### src/rtl/debounce_pkg.sv
`default_nettype none
// ============================================================================
//  Module   : debounce_pkg
//  Brief    : Shared types and constants for the DIP-switch debouncer.
//  Revision : 1.0 - initial release
// ============================================================================
package debounce_pkg;

    // Debouncer FSM states
    typedef enum logic [0:0] {
        ST_IDLE     = 1'b0,
        ST_SETTLING = 1'b1
    } deb_state_t;

    localparam int DEFAULT_WIDTH         = 8;
    localparam int DEFAULT_STABLE_CYCLES = 100000;

    // Width of a counter able to hold values 0..n
    function automatic int cnt_width(input int n);
        return $clog2(n + 1);
    endfunction

endpackage : debounce_pkg
`default_nettype wire

### src/rtl/sync_2ff.sv
`default_nettype none
// ============================================================================
//  Module   : sync_2ff
//  Brief    : WIDTH-bit two-flop synchroniser for asynchronous inputs.
//  Revision : 1.0 - initial release
// ============================================================================
module sync_2ff #(
    parameter int WIDTH = 8
) (
    input  logic             cmosClock,
    input  logic             resetN,
    input  logic [WIDTH-1:0] i_async,
    output logic [WIDTH-1:0] o_sync
);

    logic [WIDTH-1:0] r_sync1;
    logic [WIDTH-1:0] r_sync2;

    // Two flop stages; only the second one is consumed downstream
    always_ff @(posedge cmosClock) begin
        if (!resetN) begin
            r_sync1 <= '0;
            r_sync2 <= '0;
        end else begin
            r_sync1 <= i_async;
            r_sync2 <= r_sync1;
        end
    end

    assign o_sync = r_sync2;

endmodule : sync_2ff
`default_nettype wire

### src/rtl/switch_debouncer.sv
`default_nettype none
// ============================================================================
//  Module   : switch_debouncer
//  Brief    : Synchronises and debounces a DIP-switch bank as one vector,
//             with a change strobe and a mask of the flipped bits.
//  Revision : 1.0 - initial release
// ============================================================================
module switch_debouncer
    import debounce_pkg::*;
#(
    parameter int WIDTH         = DEFAULT_WIDTH,
    parameter int STABLE_CYCLES = DEFAULT_STABLE_CYCLES
) (
    input  logic             cmosClock,
    input  logic             resetN,
    input  logic [WIDTH-1:0] rawSwitch,
    output logic [WIDTH-1:0] debounced,
    output logic             changed,
    output logic [WIDTH-1:0] changedMask,
    output logic             stable
);

    localparam int                 c_CNT_W = cnt_width(STABLE_CYCLES);
    localparam logic [c_CNT_W-1:0] c_LAST  = c_CNT_W'(STABLE_CYCLES - 1);
    localparam logic [c_CNT_W-1:0] c_ONE   = c_CNT_W'(1);

    logic [WIDTH-1:0]   w_sync;
    deb_state_t         r_state;
    logic [WIDTH-1:0]   r_candidate;
    logic [c_CNT_W-1:0] r_count;
    logic [WIDTH-1:0]   r_debounced;
    logic [WIDTH-1:0]   r_changed_mask;
    logic               r_changed;
    logic               r_stable;

    sync_2ff #(
        .WIDTH (WIDTH)
    ) u_sync (
        .cmosClock (cmosClock),
        .resetN    (resetN),
        .i_async   (rawSwitch),
        .o_sync    (w_sync)
    );

    // Debounce FSM: one shared counter qualifies the whole vector; the
    // stable flag is kept in step with the state register so it is IDLE-true.
    always_ff @(posedge cmosClock) begin
        if (!resetN) begin
            r_state        <= ST_IDLE;
            r_candidate    <= '0;
            r_count        <= '0;
            r_debounced    <= '0;
            r_changed_mask <= '0;
            r_changed      <= 1'b0;
            r_stable       <= 1'b1;
        end else begin
            r_changed <= 1'b0;
            case (r_state)
                ST_IDLE: begin
                    if (w_sync != r_debounced) begin
                        r_candidate <= w_sync;
                        r_count     <= '0;
                        r_state     <= ST_SETTLING;
                        r_stable    <= 1'b0;
                    end
                end
                ST_SETTLING: begin
                    if (w_sync == r_debounced) begin
                        // Glitch fell back to the accepted value
                        r_count  <= '0;
                        r_state  <= ST_IDLE;
                        r_stable <= 1'b1;
                    end else if (w_sync != r_candidate) begin
                        // Bounce to another pattern: restart qualification
                        r_candidate <= w_sync;
                        r_count     <= '0;
                    end else if (r_count == c_LAST) begin
                        r_debounced    <= r_candidate;
                        r_changed_mask <= r_candidate ^ r_debounced;
                        r_changed      <= 1'b1;
                        r_count        <= '0;
                        r_state        <= ST_IDLE;
                        r_stable       <= 1'b1;
                    end else begin
                        r_count <= r_count + c_ONE;
                    end
                end
                default: begin
                    r_count  <= '0;
                    r_state  <= ST_IDLE;
                    r_stable <= 1'b1;
                end
            endcase
        end
    end

    assign debounced   = r_debounced;
    assign changed     = r_changed;
    assign changedMask = r_changed_mask;
    assign stable      = r_stable;

endmodule : switch_debouncer
`default_nettype wire

### config.mk
export PLATFORM = ihp-sg13g2
export DESIGN_NAME = switch_debouncer
export DESIGN_NICKNAME = d
export VERILOG_FILES = /design/src/rtl/debounce_pkg.sv /design/src/rtl/sync_2ff.sv /design/src/rtl/switch_debouncer.sv
export SDC_FILE = /design/constraint.sdc
export NUM_CORES = 1
export LEC_CHECK = 0
export BUFFER_PORTS_ARGS = -buffer_cell sg13g2_buf_2
export CAP_MARGIN = 20
export CORE_MARGIN = 20
export CORE_UTILIZATION = 25
export CTS_CLUSTER_DIAMETER = 200
export CTS_CLUSTER_SIZE = 4
export DETAILED_ROUTE_END_ITERATION = 8
export GPL_ROUTABILITY_DRIVEN = 0
export PLACE_DENSITY_LB_ADDON = 0.05
export SLEW_MARGIN = 20
export SYNTH_ARGS = -nofsm -noshare
export SYNTH_HDL_FRONTEND = slang
export SYNTH_HIERARCHICAL = 1
export SYNTH_SLANG_ARGS = --single-unit
### constraint.sdc
create_clock -name cmosClock -period 1.8 [get_ports cmosClock]
set_input_delay 0.09 -clock cmosClock [delete_from_list [all_inputs] [get_ports cmosClock]]
set_output_delay 0.09 -clock cmosClock [all_outputs]
set_load 0.1 [all_outputs]
==> results_dict.tcl, run 1 <==
set metrics [dict create \
    outcome "finished with violations" \
    violations "fanout limit" \
    cts_resized 0 \
    clk_pin_slew_ps 30 \
    synthMuxAreaShare 0.0277 \
    netlist_top_cells_area "dfrbpq_1 (56%), and2_1 (5.0%), xnor2_1 (4.2%), xor2_1 (4.2%), nand2_1 (3.7%)" \
    clock-sinks 60 \
    rows 37 \
    drt_iter0_markers 55 \
    required_ps 1970 \
    synth_compound_area_frac 0.0689 \
    grt_overflow 0 \
    totalWireLength_mm 9.51 \
    hpwlAfterDp_mm 7.02 \
    critical_path_class "flip-flop to flip-flop" \
    wire_per_inst_um 22.8 \
    yosys.area_share.simple 0.225 \
    diodes 0 \
    route.detailed.drc 0 \
    fill_cells 1340 \
    synthCells 291 \
    critical_path.max_stage_delay_ps 210 \
    r2r_end "changedMask[3]" \
    htreeDepth 4 \
    postCtsHoldBufs 8 \
    rrSetupSlack_ps 260 \
    finalCriticalPeriod_ps 1540 \
    total_power_mw 3.86 \
    rsz0062_at_grt "false" \
    ir_worst_vdd_mv 24.8 \
    hold_start "resetN" \
    yosysTopAreaCell "dfrbpq_1" \
    cts.path.max_buffers 2 \
    hold_viol_final 0 \
    fmaxAchievable_ghz 0.649 \
    relSlewSlack 0.887 \
    drt_first_pass_iters 3 \
    wl_metal4_um 80 \
    setup.worst_path.start_class "flip-flop" \
    grt_max_degree 17 \
    coreArea_um2 20200 \
    grt_pass1_wl_mm 15.0 \
    end_kind "flip-flop" \
    yosys.area_share.xor_xnor 0.0832 \
    root_buffer "buf_8" \
    cts_tree "built" \
    setup_viol 0 \
    nNetsFinal 426 \
    slowest_stage "dfrbpq_1" \
    nWellTaps 0 \
    die_area_um2 34100 \
    cts_setup_buffers 0 \
    cellLeakagePower_nw 863 \
    hold_depth 3 \
    tightest_slew_ps 284 \
    fp.dieW_um 185 \
    wl_metal3_mm 4.76 \
    cp.arrival_ps 1710 \
    ys_types 27 \
    finalCritPeriodShare 0.856 \
    yosysTopAreaCellShare 0.561 \
    cap_violations 0 \
    yosysWarnings 4 \
    hold_path_end "r_count[12]" \
    synth_seq_cells 60 \
    fin_skew_ps 13.5 \
    synth_area_um2 5240 \
    area_growth_pct 31.7 \
    path_cells "xor2_1 > nor4_1 > nand4_1 > buf_1 > nor3_2 > buf_8 > buf_1 > nand2_1 > a21oi_1" \
    ios 28 \
    via_per_inst 5.13 \
    highest_layer "Metal4" \
    drive_above_1_share 0.112 \
    grt_pass1_vias 2344 \
    crit_path_max_fanout 8 \
    setup_tns_ps 0 \
    clock_latency_ps 300 \
    drv_slew 0 \
    track_usage 0.0408 \
    min_path_type "primary input to flip-flop" \
    vias 2144 \
    antenna_found_initial 0 \
    cp_common_cell "buf_1" \
    wl_metal2_mm 4.67 \
    die_h_um 185 \
    r2r-start "r_candidate[3]" \
    worst_r2r_path_depth 9 \
    synth_comb_area_leader "simple AND/OR/NAND/NOR gates" \
    drv_fanout 1 \
    port_buffers 27 \
    numCtsBuffers 17 \
    ys_seq_area_frac 0.561 \
    synth_area_per_cell_um2 18.0 \
    pwr_density_cell_nw_per_um2 560 \
    antenna_left 0 \
    start_util 0.259 \
]
cell type report:
| class | count | area [um2] | share of cell area |
|---|---|---|---|
| clock buffers | 17 | 749 | 0.109 |
| clock inverters | 4 | 21.8 | 0.00316 |
| inverters | 13 | 70.8 | 0.0103 |
| multi-input cells | 206 | 2120 | 0.308 |
| flip-flops and latches | 60 | 2940 | 0.426 |
| tie cells | 60 | 435 | 0.0631 |
| repair buffers | 58 | 559 | 0.0810 |
power by group:
part	internal [mW]	switching, mW
Clock	1.33	0.518
Combinational	0.0617	0.0924
Sequential	1.84	0.0141
routing by layer:
metal / global-route usage / vias to the layer above
Metal1: - / 1216
Metal2: 0.0923 / 918
Metal3: 0.0726 / 10
Metal4: 0 / 0
Metal5: 0 / -
Yosys cell counts (all sizes together):
| cell type | count |
|---|---|
| a21o | 5 |
| xor2 | 15 |
| a22oi | 4 |
| nand2b | 14 |
| and4 | 3 |
| nor4 | 5 |
| tiehi | 2 |
| a21oi | 19 |
| nand4 | 9 |
| xnor2 | 15 |
| nor2b | 1 |
| and2 | 29 |
| and3 | 2 |
| nor3 | 11 |
| dfrbpq | 60 |
| buf | 10 |
| mux2 | 8 |
| or2 | 3 |
| nand3b | 2 |
| o21ai | 9 |
| nor2 | 17 |
| nand2 | 27 |
| inv | 13 |
| nand3 | 8 |
worst max-delay path, delay by kind of cell (launching register included):
| kind | cells | cell delay, ps |
|---|---|---|
| AO/OA/AOI/OAI | 1 | 80 |
| XOR/XNOR | 1 | 120 |
| buffers and inverters | 3 | 400 |
| flip-flops | 1 | 210 |
| AND/OR/NAND/NOR | 4 | 590 |
worst max path at each step:
stage / endpoint / from / slack (ps) / depth (start not counted)
after floorplan: r_count[14] / debounced[7] / 170 / 7
after CTS: changedMask[3] / u_sync/o_sync[3] / 210 / 9
final: changedMask[3] / r_candidate[3] / 260 / 9
after global routing: changedMask[3] / r_candidate[3] / 60 / 9
after global placement: changedMask[3] / r_candidate[2] / 260 / 9
after detailed placement: changedMask[3] / u_sync/o_sync[3] / 240 / 9
layout by cell type (no fill, tap or decap), types with 4 or more instances in the layout:
cell,instances
nand3_1,8
o21ai_1,9
nand2b_1,14
nor2_1,17
nand2_1,27
xor2_1,15
nand4_1,9
nor3_1,9
a21o_1,5
buf_1,22
tiehi,60
a22oi_1,4
and2_1,29
a21oi_1,19
inv_1,17
dfrbpq_1,60
xnor2_1,15
buf_2,27
nor4_1,5
dlygate4sd3_1,8
mux2_1,8
buf_16,16
logic make-up (layout without fill, tap and decap cells):
| logic type | Yosys count | count (layout) |
|---|---|---|
| muxes | 8 | 8 |
| DFF | 60 | 60 |
| xor gates and xnor gates | 30 | 30 |
| buffers and inverters | 23 | 92 |
| AOI/OAI and AO/OA | 37 | 37 |
| other | 2 | 60 |
| and+or+nand+nor | 131 | 131 |
through the flow:
| stage | utilization | area (um2) | hold WS, ps | setup WS [ps] | cells |
|---|---|---|---|---|---|
| detailed placement | 0.297 | 5990 | 243 | 240 | 389 |
| finish | 0.341 | 6900 | 49.2 | 259 | 418 |
| global placement | 0.297 | 5990 | 240 | 261 | 389 |
| floorplan | - | 5660 | 177 | 168 | 349 |
| global route | 0.341 | 6900 | 48.4 | 64.3 | 418 |
| CTS | 0.341 | 6900 | 65.4 | 212 | 418 |
registers in the layout, summed over array words and instances (netlist names):
register,flops
r_count,17
changedMask,8
debounced,8
r_candidate,8
u_sync/o_sync,8
u_sync/r_sync1,8
changed,1
r_state,1
stable,1
Power figures use the tool's default switching activity.
==> inputs of run 2 (changes only) <==
--- a/config.mk
+++ b/config.mk
@@ -14,6 +14,7 @@
 export DETAILED_ROUTE_END_ITERATION = 8
 export GPL_ROUTABILITY_DRIVEN = 0
 export PLACE_DENSITY_LB_ADDON = 0.05
+export RECOVER_POWER = 100
 export SLEW_MARGIN = 20
 export SYNTH_ARGS = -nofsm -noshare
 export SYNTH_HDL_FRONTEND = slang
==> results_dict.tcl, run 2 (same netlist as run 1, synthesis figures left out) <==
set metrics [dict create \
    setup_tns_ps 0 \
    fmaxAchievable_ghz 0.647 \
    numCtsBuffers 17 \
    cts_setup_buffers 0 \
    port_buffers 27 \
    rrSetupSlack_ps 260 \
    fp.dieW_um 185 \
    die_h_um 185 \
    cts.path.max_buffers 2 \
    relSlewSlack 0.822 \
    min_path_type "primary input to flip-flop" \
    final_cell_area_um2 6860 \
    vias 2152 \
    ir_worst_vdd_mv 8.25 \
    grt_pass1_vias 2344 \
    hold_start "resetN" \
    grt_pass1_wl_mm 15.0 \
    antenna_found_initial 0 \
    critPathLaunch "r_candidate[3]" \
    fill_cells 1344 \
    largest_register_ff_count 17 \
    route.detailed.drc 0 \
    clock_latency_ps 300 \
    start_util 0.259 \
    clk_pin_slew_ps 30 \
    grt_max_degree 17 \
    hold_depth 3 \
    required_ps 1970 \
    ios 28 \
    drive_above_1_share 0.0670 \
    worst_slack_ps 255 \
    critical_path_class "flip-flop to flip-flop" \
    die_area_um2 34100 \
    coreArea_um2 20200 \
    drv_slew 0 \
    drt_iter0_markers 60 \
    final_cell_mix "dfrbpq_1 (60), tiehi (60), buf_1 (41)" \
    r2r-start "r_candidate[3]" \
    wire_per_inst_um 22.6 \
    outcome "finished with violations" \
    hold_path_end "r_count[12]" \
    cellLeakagePower_nw 863 \
    clkPwrFrac 0.480 \
    regMostFlops "r_count" \
    worst_r2r_path_depth 9 \
    drt_first_pass_iters 4 \
    totalWireLength_mm 9.45 \
    postCtsHoldBufs 8 \
    cts_tree "built" \
    rsz0062_at_grt "false" \
    finalCritPeriodShare 0.858 \
    area_growth_pct 31.0 \
    pwr_density_cell_nw_per_um2 562 \
    clock-sinks 60 \
    hold_viol_final 0 \
    antenna_left 0 \
    crit_path_max_fanout 8 \
    dpl-instance-area_um2 5990 \
    nWellTaps 0 \
    nNetsFinal 426 \
    setup_viol 0 \
    final_util 0.340 \
    track_usage 0.0408 \
    cts_resized 0 \
    pwr-share-comb 0.040 \
    fin_skew_ps 13.5 \
    htreeDepth 4 \
    dpl_worst_slack_ps 240 \
    cap_violations 0 \
    violations "fanout limit" \
    end_kind "flip-flop" \
    rows 37 \
    grt_overflow 0 \
    r2r_end "changedMask[3]" \
    setup.worst_path.start_class "flip-flop" \
    p_sw_frac 0.162 \
    drv_fanout 1 \
    hpwlAfterDp_mm 7.02 \
    diodes 0 \
    p_seq_frac 0.480 \
    tightest_slew_ps 446 \
    p_int_mw 3.23 \
    via_per_inst 5.15 \
    finalCriticalPeriod_ps 1540 \
    p_switching_uw 624 \
    cp.arrival_ps 1710 \
    root_buffer "buf_8" \
]
run 2: cell count changes in the layout (fill, tap and decap cells not counted):
cell   delta
buf_2    -19
buf_1    +19
run 2: final cells by class:
cell class,instances,area [um2],area share
clock buffers,17,749,0.109
clock inverters,4,21.8,0.00317
inverters,13,70.8,0.0103
multi-input cells,206,2120,0.309
flip-flops and latches,60,2940,0.428
tie cells,60,435,0.0635
repair buffers,58,524,0.0764
run 2: critical path, stage by stage, from the launching register on:
cell and delay, ps:
dfrbpq_1 210, xor2_1 120, nor4_1 210, nand4_1 180, buf_1 140, nor3_2 120
buf_8 120, buf_1 140, nand2_1 100, a21oi_1 80
run 2: how the worst max path moves through the flow:
stage,end,slack (ps),cells after the start
after CTS,changedMask[3],210,9
after global placement,changedMask[3],260,9
final,changedMask[3],260,9
after floorplan,r_count[14],170,7
after detailed placement,changedMask[3],240,9
after global routing,changedMask[3],60,9
run 2: power by group through the flow:
| stage | registers, mW | logic [mW] | clock network, mW |
|---|---|---|---|
| 2_1_floorplan | 1.88 | 0.0896 | 0 |
| 3_3_place_gp | 1.87 | 0.147 | 0 |
| 3_5_place_dp | 1.87 | 0.146 | 0 |
| 4_1_cts | 1.85 | 0.157 | 1.90 |
| 5_1_grt | 1.85 | 0.171 | 1.96 |
| 6_report | 1.85 | 0.153 | 1.85 |
run 2: stage by stage:
step | hold slack, ps | total power [mW] | instances
final | 108 | 3.86 | 418
after global routing | 98.7 | 3.99 | 418
after CTS | 65.4 | 3.91 | 418
after detailed placement | 243 | 2.01 | 389
after global placement | 240 | 2.02 | 389
after floorplan | 177 | 1.97 | 349
run 2: routing by layer:
layer | vias to the layer above | track usage | routed length, um | share of wire
Metal1 | 1216 | - | - | -
Metal2 | 928 | 0.0923 | 4610 | 0.49
Metal3 | 8 | 0.0726 | 4760 | 0.50
Metal4 | 0 | 0 | 77 | 0.0082
Metal5 | - | 0 | 0 | 0
==> inputs of run 3 (changes only) <==
--- a/config.mk
+++ b/config.mk
@@ -9,6 +9,7 @@
 export CAP_MARGIN = 20
 export CORE_MARGIN = 20
 export CORE_UTILIZATION = 25
+export CTS_BUF_LIST = sg13g2_buf_16
 export CTS_CLUSTER_DIAMETER = 200
 export CTS_CLUSTER_SIZE = 4
 export DETAILED_ROUTE_END_ITERATION = 8
@@ -18,5 +19,4 @@
 export SLEW_MARGIN = 20
 export SYNTH_ARGS = -nofsm -noshare
 export SYNTH_HDL_FRONTEND = slang
-export SYNTH_HIERARCHICAL = 1
 export SYNTH_SLANG_ARGS = --single-unit
==> constraint.sdc (replaced) <==
create_clock -name cmosClock -period 1.8 [get_ports cmosClock]
set_input_delay 0.36 -clock cmosClock [delete_from_list [all_inputs] [get_ports cmosClock]]
set_output_delay 0.36 -clock cmosClock [all_outputs]
set_load 0.1 [all_outputs]
==> results_dict.tcl, run 3 <==
set metrics [dict create \
    port_buffers 27 \
    crit_path_max_fanout 8 \
    grt_pass1_wl_mm 15.2 \
    ios 28 \
    htreeDepth 4 \
    die_area_um2 34500 \
    drv_fanout 1 \
    ys_types 28 \
    clk_pin_slew_ps 20 \
    synthCells 296 \
    clock-sinks 60 \
    critical_path_class "flip-flop to flip-flop" \
    cts_setup_buffers 0 \
    rows 37 \
    finalCritPeriodShare 0.859 \
    yosysWarnings 1 \
    hold_viol_final 0 \
    via_per_inst 5.21 \
    die_h_um 186 \
    required_ps 1890 \
    end_kind "flip-flop" \
    drt_first_pass_iters 4 \
    slowest_stage "or4_1" \
    worst_r2r_path_depth 8 \
    cap_violations 0 \
    violations "fanout limit" \
    outcome "finished with violations" \
    cellLeakagePower_nw 875 \
    synth_seq_cells 60 \
    ir_worst_vdd_mv 6.41 \
    cp.arrival_ps 1640 \
    drt_iter0_markers 82 \
    synthTopCellsByCount "dfrbpq_1 (60), and2_1 (30), nor2_1 (27), xor2_1 (24), nand2_1 (22)" \
    critical_path.max_stage_delay_ps 260 \
    largest_register_ff_count 17 \
    cts.path.max_buffers 2 \
    path_cells "xor2_1 > or4_1 > nor3_1 > nand3_1 > buf_4 > buf_1 > mux2_1 > and2_1" \
    tightest_slew_ps 438 \
    fill_cells 1364 \
    ys.flop_type "dfrbpq_1" \
    setup_tns_ps 0 \
    relSlewSlack 0.825 \
    postCtsHoldBufs 0 \
    pwr_density_cell_nw_per_um2 573 \
    drive_above_1_share 0.0659 \
    synth_area_per_cell_um2 18.0 \
    fin_skew_ps 13.6 \
    fmaxAchievable_ghz 0.647 \
    totalWireLength_mm 9.48 \
    vias 2136 \
    regMostFlops "r_count" \
    wire_per_inst_um 23.1 \
    numCtsBuffers 17 \
    track_usage 0.0403 \
    grt_max_degree 17 \
    ys_seq_area_frac 0.553 \
    hpwlAfterDp_mm 7.12 \
    grt_overflow 0 \
    setup.worst_path.start_class "flip-flop" \
    total_power_mw 3.87 \
    clock_latency_ps 220 \
    coreArea_um2 20300 \
    start_util 0.261 \
    netlist_top_cells_area "dfrbpq_1 (55%), xor2_1 (6.6%), and2_1 (5.1%), nor2_1 (3.7%), mux2_1 (3.1%)" \
    synth_area_um2 5310 \
    rsz0062_at_grt "false" \
    route.detailed.drc 0 \
    area_growth_pct 27.3 \
    min_path_type "flip-flop to flip-flop" \
    cts_resized 0 \
    antenna_found_initial 0 \
    hold_depth 1 \
    nWellTaps 0 \
    fp.dieW_um 186 \
    root_buffer "buf_16" \
    cts_tree "built" \
    grt_pass1_vias 2409 \
    yosysTopAreaCell "dfrbpq_1" \
    finalCriticalPeriod_ps 1550 \
    setup_viol 0 \
    yosysTopAreaCellShare 0.553 \
    antenna_left 0 \
    diodes 0 \
    drv_slew 0 \
    nNetsFinal 418 \
    final_cell_mix "dfrbpq_1 (60), tiehi (60), buf_1 (37)" \
    yosysMostFrequentCell "dfrbpq_1" \
]
[run 3: cell types whose count changed after synthesis, sizes merged, moves of 5 or more]
cell    delta
xor2       +9
nor3       +8
a21o       -5
nand2b    -13
nor2      +10
nor2b     +11
o21ai      +8
nand4      -6
nand2      -5
xnor2      -7
[run 3: worst paths after layout]
check                                       start               end  slack, ps
worst max-delay path             u_sync.o_sync[3]      debounced[7]        250
worst min-delay path            u_sync.r_sync1[6]  u_sync.o_sync[6]        260
worst max register to register   u_sync.o_sync[3]      debounced[7]        250
worst min register to register  u_sync.r_sync1[6]  u_sync.o_sync[6]        260
[run 3: layout make-up]
cell class              instances  area [um2]  area share
clock buffers                  17         771       0.114
repair buffers                 46         356      0.0526
tie cells                      60         435      0.0644
flip-flops and latches         60        2940       0.434
multi-input cells             214        2190       0.324
clock inverters                 4        21.8     0.00322
inverters                       9        49.0     0.00724
[run 3: cells by family (layout without fill, tap and decap cells)]
| group | after synthesis | after routing | synth area share |
|---|---|---|---|
| simple gates | 138 | 138 | 0.236 |
| flops | 60 | 60 | 0.553 |
| compound gates | 35 | 35 | 0.0604 |
| xor+xnor | 32 | 32 | 0.0874 |
| buf+inv | 21 | 76 | 0.0314 |
| mux | 9 | 9 | 0.0307 |
| other cells | 1 | 60 | 0.00137 |
[run 3: power by group]
| part | total (mW) | switching (mW) | internal, mW |
|---|---|---|---|
| logic | 0.145 | 0.100 | 0.0444 |
| registers | 1.86 | 0.0150 | 1.84 |
| clock network | 1.87 | 0.508 | 1.37 |
[run 3: critical path: cells and delay by family, from the launching register on]
kind / cells / cell delay [ps]
simple gates: 4 / 640
buf+inv: 2 / 270
flops: 1 / 210
mux: 1 / 160
xor+xnor: 1 / 130
[run 3: through the flow]
stage / util / instances / area, um2 / setup slack [ps] / hold slack (ps)
3_3_place_gp: 0.296 / 389 / 6020 / 206 / 252
2_1_floorplan: - / 355 / 5740 / 168 / 249
5_1_grt: 0.333 / 410 / 6770 / 73.9 / 254
3_5_place_dp: 0.296 / 389 / 6020 / 227 / 252
4_1_cts: 0.335 / 410 / 6810 / 211 / 257
6_report: 0.333 / 410 / 6770 / 255 / 257
[run 3: routing by layer]
metal	GRT usage	wire [um]	up-vias
Metal1	-	-	1206
Metal2	0.0896	4730	926
Metal3	0.0732	4730	4
Metal4	0	15	0
Metal5	0	0	-
